## src/rtl/mem_port_arbiter.sv

```systemverilog
// Shared instruction/data memory port arbiter with RW/MOC handshake.
// Optional MOC watchdog: define MEM_TIMEOUT_EN.
module mem_port_arbiter #(
  parameter int DATA_PRIORITY  = 1,
  parameter int TIMEOUT_CYCLES = 16
) (
  input  logic        clk,
  input  logic        reset,
  input  logic        if_req,
  input  logic [31:0] if_addr,
  output logic        if_ack,
  output logic [31:0] if_rdata,
  input  logic        d_req,
  input  logic        d_rw,
  input  logic        d_size,
  input  logic [31:0] d_addr,
  input  logic [31:0] d_wdata,
  output logic        d_ack,
  output logic [31:0] d_rdata,
  output logic        mem_en,
  output logic        mem_rw,
  output logic        mem_size,
  output logic [31:0] mem_addr,
  output logic [31:0] mem_wdata,
  input  logic [31:0] mem_rdata,
  input  logic        mem_moc,
  output logic        busy,
  output logic        grant_d,
  output logic        err
);

  typedef enum logic [1:0] {
    IDLE,
    ACCESS,
    RESP
  } state_t;

  localparam logic DP = (DATA_PRIORITY != 0);

  state_t state, state_nx;

  logic        en_nx;
  logic        rw_nx;
  logic        size_nx;
  logic [31:0] addr_nx;
  logic [31:0] wdata_nx;
  logic        gd_nx;
  logic        if_ack_nx;
  logic        d_ack_nx;
  logic [31:0] if_rdata_nx;
  logic [31:0] d_rdata_nx;
  logic        busy_nx;
  logic        take_d;
  logic        take_f;

`ifdef MEM_TIMEOUT_EN
  localparam int CW = $clog2(TIMEOUT_CYCLES + 1);
  localparam logic [CW-1:0] LAST = CW'(TIMEOUT_CYCLES - 1);
  logic [CW-1:0] cnt, cnt_nx;
  logic          err_nx;
`else
  localparam int unused_timeout = TIMEOUT_CYCLES;
  assign err = 1'b0;
`endif

  logic unused_bits;
  assign unused_bits = ^if_addr[1:0];

  // tie-break: data wins under priority mode, else the port not served last
  assign take_d = d_req & (~if_req | DP | ~grant_d);
  assign take_f = if_req & ~take_d;

  // next-state and next-output decode
  always_comb begin
    state_nx    = state;
    en_nx       = mem_en;
    rw_nx       = mem_rw;
    size_nx     = mem_size;
    addr_nx     = mem_addr;
    wdata_nx    = mem_wdata;
    gd_nx       = grant_d;
    if_ack_nx   = 1'b0;
    d_ack_nx    = 1'b0;
    if_rdata_nx = if_rdata;
    d_rdata_nx  = d_rdata;
`ifdef MEM_TIMEOUT_EN
    cnt_nx      = cnt;
    err_nx      = 1'b0;
`endif
    unique case (state)
      IDLE: begin
        unique case (1'b1)
          take_d: begin
            state_nx = ACCESS;
            en_nx    = 1'b1;
            gd_nx    = 1'b1;
            rw_nx    = d_rw;
            size_nx  = d_size;
            wdata_nx = d_wdata;
            addr_nx  = d_size ? d_addr
                              : {d_addr[31:2], 2'b00};
`ifdef MEM_TIMEOUT_EN
            cnt_nx   = '0;
`endif
          end
          take_f: begin
            state_nx = ACCESS;
            en_nx    = 1'b1;
            gd_nx    = 1'b0;
            rw_nx    = 1'b1;
            size_nx  = 1'b0;
            wdata_nx = 32'h0;
            addr_nx  = {if_addr[31:2], 2'b00};
`ifdef MEM_TIMEOUT_EN
            cnt_nx   = '0;
`endif
          end
          default: ;
        endcase
      end
      ACCESS: begin
        if (mem_moc) begin
          state_nx  = RESP;
          en_nx     = 1'b0;
          d_ack_nx  = grant_d;
          if_ack_nx = ~grant_d;
          if (mem_rw) begin
            if (grant_d) d_rdata_nx = mem_rdata;
            else         if_rdata_nx = mem_rdata;
          end
`ifdef MEM_TIMEOUT_EN
        end else if (cnt == LAST) begin
          state_nx  = RESP;
          en_nx     = 1'b0;
          d_ack_nx  = grant_d;
          if_ack_nx = ~grant_d;
          err_nx    = 1'b1;
        end else begin
          cnt_nx = cnt + 1'b1;
`endif
        end
      end
      RESP: state_nx = IDLE;
      default: state_nx = IDLE;
    endcase
    busy_nx = (state_nx != IDLE);
  end

  // state register
  always_ff @(posedge clk or negedge reset) begin
    if (!reset) state <= IDLE;
    else        state <= state_nx;
  end

  // registered outputs
  always_ff @(posedge clk or negedge reset) begin
    if (!reset) begin
      mem_en    <= 1'b0;
      mem_rw    <= 1'b0;
      mem_size  <= 1'b0;
      mem_addr  <= 32'h0;
      mem_wdata <= 32'h0;
      grant_d   <= 1'b0;
      if_ack    <= 1'b0;
      d_ack     <= 1'b0;
      if_rdata  <= 32'h0;
      d_rdata   <= 32'h0;
      busy      <= 1'b0;
    end else begin
      mem_en    <= en_nx;
      mem_rw    <= rw_nx;
      mem_size  <= size_nx;
      mem_addr  <= addr_nx;
      mem_wdata <= wdata_nx;
      grant_d   <= gd_nx;
      if_ack    <= if_ack_nx;
      d_ack     <= d_ack_nx;
      if_rdata  <= if_rdata_nx;
      d_rdata   <= d_rdata_nx;
      busy      <= busy_nx;
    end
  end

`ifdef MEM_TIMEOUT_EN
  // watchdog counter and error pulse
  always_ff @(posedge clk or negedge reset) begin
    if (!reset) begin
      cnt <= '0;
      err <= 1'b0;
    end else begin
      cnt <= cnt_nx;
      err <= err_nx;
    end
  end
`endif

endmodule

```

## config.mk

```make
export PLATFORM = asap7
export DESIGN_NAME = mem_port_arbiter
export DESIGN_NICKNAME = d
export VERILOG_FILES = /design/src/rtl/mem_port_arbiter.sv
export SDC_FILE = /design/constraint.sdc
export NUM_CORES = 1
export LEC_CHECK = 0
export BUFFER_PORTS_ARGS = -buffer_cell BUFx3_ASAP7_75t_R
export CAP_MARGIN = 20
export CORE_UTILIZATION = 35
export CORNER = TC
export DETAILED_ROUTE_END_ITERATION = 10
export GPL_TIMING_DRIVEN = 1
export PLACE_DENSITY_LB_ADDON = 0.1
export SKIP_CTS_REPAIR_TIMING = 1
export SLEW_MARGIN = 10
export SYNTH_ARGS = -nofsm -noshare
export SYNTH_HDL_FRONTEND = slang
export SYNTH_SLANG_ARGS = --single-unit
export TNS_END_PERCENT = 10
```

## constraint.sdc

```tcl
# times in ps, capacitances in fF
create_clock -name clk -period 290 [get_ports clk]
set_input_delay 29 -clock clk [delete_from_list [all_inputs] [get_ports clk]]
set_output_delay 29 -clock clk [all_outputs]
set_load 0.5 [all_outputs]
```

==> flow_summary.yaml, run 1 <==
status:
  status: "complete, but fails checks"
  violations: "negative hold slack"
synth:
  synth_area_um2: 91.3
  synth_top_area_share_pct: 56.9
  ys_ff_latch: 137
  yosysSeqAreaShare_pct: 56.9
  postSynthCellCount: 622
  yosysWarnings: 1
  yosysTopAreaCell: "DFFASRHQNx1"
  syn_avg_cell_area_um2: 0.147
  yosys-top-cells-area: "DFFASRHQNx1 57%, OA21x2 11%, NAND2x1 9.2%, INVx1 6.7%, AO32x1 4.5%"
  ys_types: 21
sta:
  slew_viol_final: 0
  slew_headroom_pct: 55.7
  hold_viol_final: 25
  final.setup_skew_ps: 4.21
  max_freq_mhz: 3570
  tightest_slew_ps: 142
  fin_crit_ps: 280
  setup_ws_ps: 9.63
  finalSetupViolCount: 0
  final.setup.tns_ps: 0
  hold_slack_ps: -14.8
  finalCritPeriodShare_pct: 96.7
pwr:
  p_sw_mw: 0.949
  clkPwrFrac_pct: 17.6
  switching_share_pct: 30.9
  seq_power_share_pct: 36.5
  p_total_mw: 3.07
  powerDensity_nw_per_um2: 21400
  p_leak_nw: 108
  power.internal_mw: 2.12
  pwr-share-comb_pct: 45.9
  ir_worst_vdd_uv: 8400
placement:
  pre_cts_ws_ps: 43.3
  io_buffers: 267
  dp_hpwl_um: 1570
  place_area_um2: 122
  placed_cells: 1114
  place_congestion: 0.543
worst_setup_path:
  cp.required_ps: 355
  start_kind: "flop"
  worstPathArrival_ps: 345
  critPathKind: "flop to flop"
  worst-path-max-fanout: 52
  crit_path_end_kind: "flop"
clock_tree:
  ctsHtreeMaxLevel: 4
  cts_tree: "done"
  clkTransAtPathRegs_ps: 16
  cts_sinks: 137
  clk_latency_ps: 82
  numCtsBuffers: 17
  root_buffer: "BUFx4"
  cts_max_path_buffers: 2
worst_hold_path:
  hold_class: "input pin to flop"
drt:
  first_pass_iters: 4
  drt-initial-drc-count: 208
  viasPerCell: 5.70
  finalWirelength_um: 2350
  wl_m4_um: 273
  route.m3.wl_um: 1050
  m2_length_um: 893
  detail-route-antenna-nets: 0
  drc_errors: 0
  routedWlPerCell_um: 1.71
  vias: 7845
floorplan:
  ioPinCount: 271
  die_w_um: 18.2
  start_util_pct: 35.6
  dieArea_um2: 330
  core_area_um2: 256
  rows: 59
  die_y_um: 18.2
global_routing:
  overflow: 0
  grt_pass1_vias: 6416
  grt_pass1_wl_um: 3310
  grt_usage_pct: 7.96
  grt_max_degree: 83
finish:
  synthToLayoutAreaGrowth_pct: 57.4
  nets: 1381
  diodes: 0
  design_area_um2: 144
  drive_above_1_share_pct: 51.2
  final_core_util_pct: 56.1
  finalNonFillerCells: 1377
run:
  max_cap_viol_count: 0
==> layout by cell type, fill, tap and decap left out, types with 2 or more instances in the layout <==
cell type,instances
AND2x2,3
AND3x1,32
AO21x1,32
AO32x1,35
BUFx10,21
BUFx2,233
BUFx3,275
BUFx4,2
BUFx6f,2
DFFASRHQNx1,137
INVx1,139
INVx3,5
INVx4,2
INVx6,2
NAND2x1,96
OA21x2,95
OAI21x1,2
OR5x1,2
TIEHIx1,137
==> critical path: stages, from the launching register on <==
cell and delay [ps]:
DFFASRHQNx1 72, INVx1 16, OR5x1 50, BUFx10 37, NAND2x1 24, OA21x2 24
BUFx2 18
==> routing by layer <==
| metal | part of all wire [%] | vias up | global-route usage, % |
|---|---|---|---|
| M6 | 0 | 0 | 0 |
| M1 | - | 3076 | - |
| M5 | 5.7 | 0 | 3.47 |
| M2 | 38 | 4151 | 17.5 |
| M4 | 12 | 150 | 4.92 |
| M3 | 45 | 468 | 13.9 |
| M7 | 0 | - | 0 |
==> cells by family after synthesis <==
family                 after synthesis  synth area share, %
DFF                                137                 56.9
and+or+nand+nor                    135                 13.1
AOI/OAI and AO/OA                  165                 18.6
buffers and inverters              183                 11.4
other                                2               0.0958
==> state kept, by name, summed over array words and instances, names as in the netlist <==
register / count
busy: 1
d_ack: 1
d_rdata: 32
grant_d: 1
if_ack: 1
if_rdata: 32
mem_addr: 32
mem_en: 1
mem_rw: 1
mem_size: 1
mem_wdata: 32
state: 2
==> cell type report <==
class                      count  area, um2
sequential                   137       51.9
inverter                     140       6.15
tap                          118       3.44
timing repair buffer         512       41.9
fill                        1447        113
tie                          138       6.04
clock buffer                  21       3.92
clock inverter                11       1.47
multi-input combinational    300       28.9
==> cell usage after synthesis (all sizes together) <==
| master | count |
|---|---|
| OA21 | 95 |
| OR2 | 1 |
| OR5 | 2 |
| OAI21 | 2 |
| AND3 | 32 |
| NAND2 | 96 |
| TIELO | 1 |
| DFFASRHQN | 137 |
| TIEHI | 1 |
| AOI22 | 1 |
| AND2 | 4 |
| AO21 | 32 |
| AO32 | 35 |
| BUF | 43 |
| INV | 140 |
==> final timing paths <==
kind	start	endpoint	slack (ps)	depth (start not counted)
setup / recovery	state[1]	d_rdata[30]	10	6
hold / removal	d_addr[24]	mem_addr[24]	-15	3
setup reg to reg	state[1]	d_rdata[30]	10	6
hold reg to reg	mem_en	mem_en	56	1
max in group asynchronous	reset	d_rdata[7]	218	4
min in group asynchronous	reset	d_rdata[25]	7	4
==> power groups by stage <==
stage	Sequential, mW	Combinational (mW)	Clock, mW
3_5_place_dp	1.13	1.25	0
3_3_place_gp	1.13	1.25	0
6_report	1.12	1.41	0.541
5_1_grt	1.14	1.49	0.566
2_1_floorplan	1.12	0.763	0
4_1_cts	1.12	1.26	0.551
Note: power is estimated with default switching activity, not from simulation.
==> inputs of run 2 (changes only) <==
==> constraint.sdc (replaced) <==
# times in ps, capacitances in fF
create_clock -name clk -period 310 [get_ports clk]
set_input_delay 31 -clock clk [delete_from_list [all_inputs] [get_ports clk]]
set_output_delay 31 -clock clk [all_outputs]
set_load 0.5 [all_outputs]
==> flow_summary.yaml, run 2 (same netlist as run 1, synthesis figures left out) <==
sta:
  tightest_slew_ps: 206
  hold_viol_final: 1
  slew_viol_final: 0
  slew_headroom_pct: 35.5
  final.setup.tns_ps: 0
  final.setup_skew_ps: 4.41
  finalCritPeriodShare_pct: 93.1
  hold_slack_ps: -7.08
  finalSetupViolCount: 0
  rsz0062_at_grt: "no"
  max_freq_mhz: 3470
  fin_crit_ps: 288
placement:
  dp_hpwl_um: 1550
  placed_cells: 1112
  place_congestion: 0.534
  io_buffers: 267
worst_setup_path:
  cp-endpoint: "d_rdata[28]"
  crit_slowest_cell: "DFFASRHQNx1"
  cp.required_ps: 375
  start_kind: "flop"
  crit_path_end_kind: "flop"
  r2r_cells: 6
  critPathKind: "flop to flop"
  worstPathArrival_ps: 353
  crit_start: "state[1]"
  r2r-end: "d_rdata[28]"
  worstReg2RegStart: "state[1]"
  cp_slowest_stage_delay_ps: 72
  worst-path-max-fanout: 64
  r2r_setup_slack_ps: 22
  crit_chain: "INVx1, OR5x1, BUFx6f, NAND2x1, OA21x2, BUFx2"
clock_tree:
  numCtsBuffers: 17
  clkTransAtPathRegs_ps: 15
  clk_latency_ps: 82
  ctsHtreeMaxLevel: 4
  cts_max_path_buffers: 2
  root_buffer: "BUFx4"
  cts_sinks: 137
  cts_tree: "done"
finish:
  fillers: 1488
  finalNonFillerCells: 1374
  diodes: 0
  nets: 1378
  layout_commonest_cell: "BUFx3"
  drive_above_1_share_pct: 51.1
  synthToLayoutAreaGrowth_pct: 56.4
  final_core_util_pct: 55.7
  final_cell_mix: "273 x BUFx3, 232 x BUFx2, 139 x INVx1"
drt:
  drc_errors: 0
  detail-route-antenna-nets: 0
  vias: 7824
  first_pass_iters: 4
  finalWirelength_um: 2330
  routedWlPerCell_um: 1.70
  viasPerCell: 5.69
  drt-initial-drc-count: 141
global_routing:
  grt_usage_pct: 7.92
  grt_pass1_vias: 6452
  grt_pass1_wl_um: 3300
  overflow: 0
  grt_max_degree: 65
run:
  max_cap_viol_count: 0
floorplan:
  ioPinCount: 271
  dieArea_um2: 330
  core_area_um2: 256
  rows: 59
  start_util_pct: 35.6
  die_w_um: 18.2
  die_y_um: 18.2
status:
  status: "complete, but fails checks"
  violations: "negative hold slack"
pwr:
  p_leak_nw: 107
  ir_worst_vdd_uv: 6970
  powerDensity_nw_per_um2: 19600
worst_hold_path:
  hold_class: "input pin to flop"
==> run 2: worst min-delay path by stage <==
stage                     from            to  slack, ps  depth (start not counted)
floorplan                reset          busy         10                          0
global placement         reset  if_rdata[29]         52                          1
detailed placement       reset  if_rdata[29]         51                          1
CTS                      reset  if_rdata[29]        -40                          1
global route        d_addr[27]  mem_addr[27]        -11                          3
finish              d_addr[27]  mem_addr[27]         -7                          3
==> run 2: area by class of cell <==
cell class	instances	area, um2	area share (%)
sequential	137	51.9	36.4
timing repair buffer	509	41.5	29.0
multi-input combinational	300	28.9	20.2
inverter	140	6.15	4.31
tie	138	6.04	4.23
clock buffer	19	3.51	2.46
tap	118	3.44	2.41
clock inverter	13	1.39	0.970
==> run 2: worst max-delay path, delay by kind of cell (launching register included) <==
family | cells | cell delay [ps]
AOI/OAI and AO/OA | 1 | 25
buffers and inverters | 3 | 74
and+or+nand+nor | 2 | 74
DFF | 1 | 72
==> run 2: per-layer routing <==
| layer | wire, um | vias to the layer above | GRT usage, % |
|---|---|---|---|
| M6 | 0 | 0 | 0 |
| M1 | - | 3070 | - |
| M5 | 127 | 0 | 3.41 |
| M2 | 876 | 4139 | 18.4 |
| M4 | 285 | 142 | 4.94 |
| M3 | 1050 | 473 | 13.1 |
| M7 | 0 | - | 0 |
==> run 2: power by group <==
part           internal [mW]  leakage, nW  switching, mW  total (mW)
combinational          0.773         75.1          0.495        1.27
sequential             0.896         25.0          0.153        1.05
clock                  0.253         6.56          0.227       0.480
==> run 2: through the flow <==
stage	hold WS, ps	cell area (um2)	worst slack, ps	total power [mW]
after floorplan	9.84	97.3	80.1	1.76
after global placement	51.8	121	51.9	2.23
after detailed placement	51.2	121	50.7	2.23
after CTS	-40.2	126	45.5	2.71
after global routing	-10.5	143	15.6	2.91
final	-7.08	143	21.5	2.80
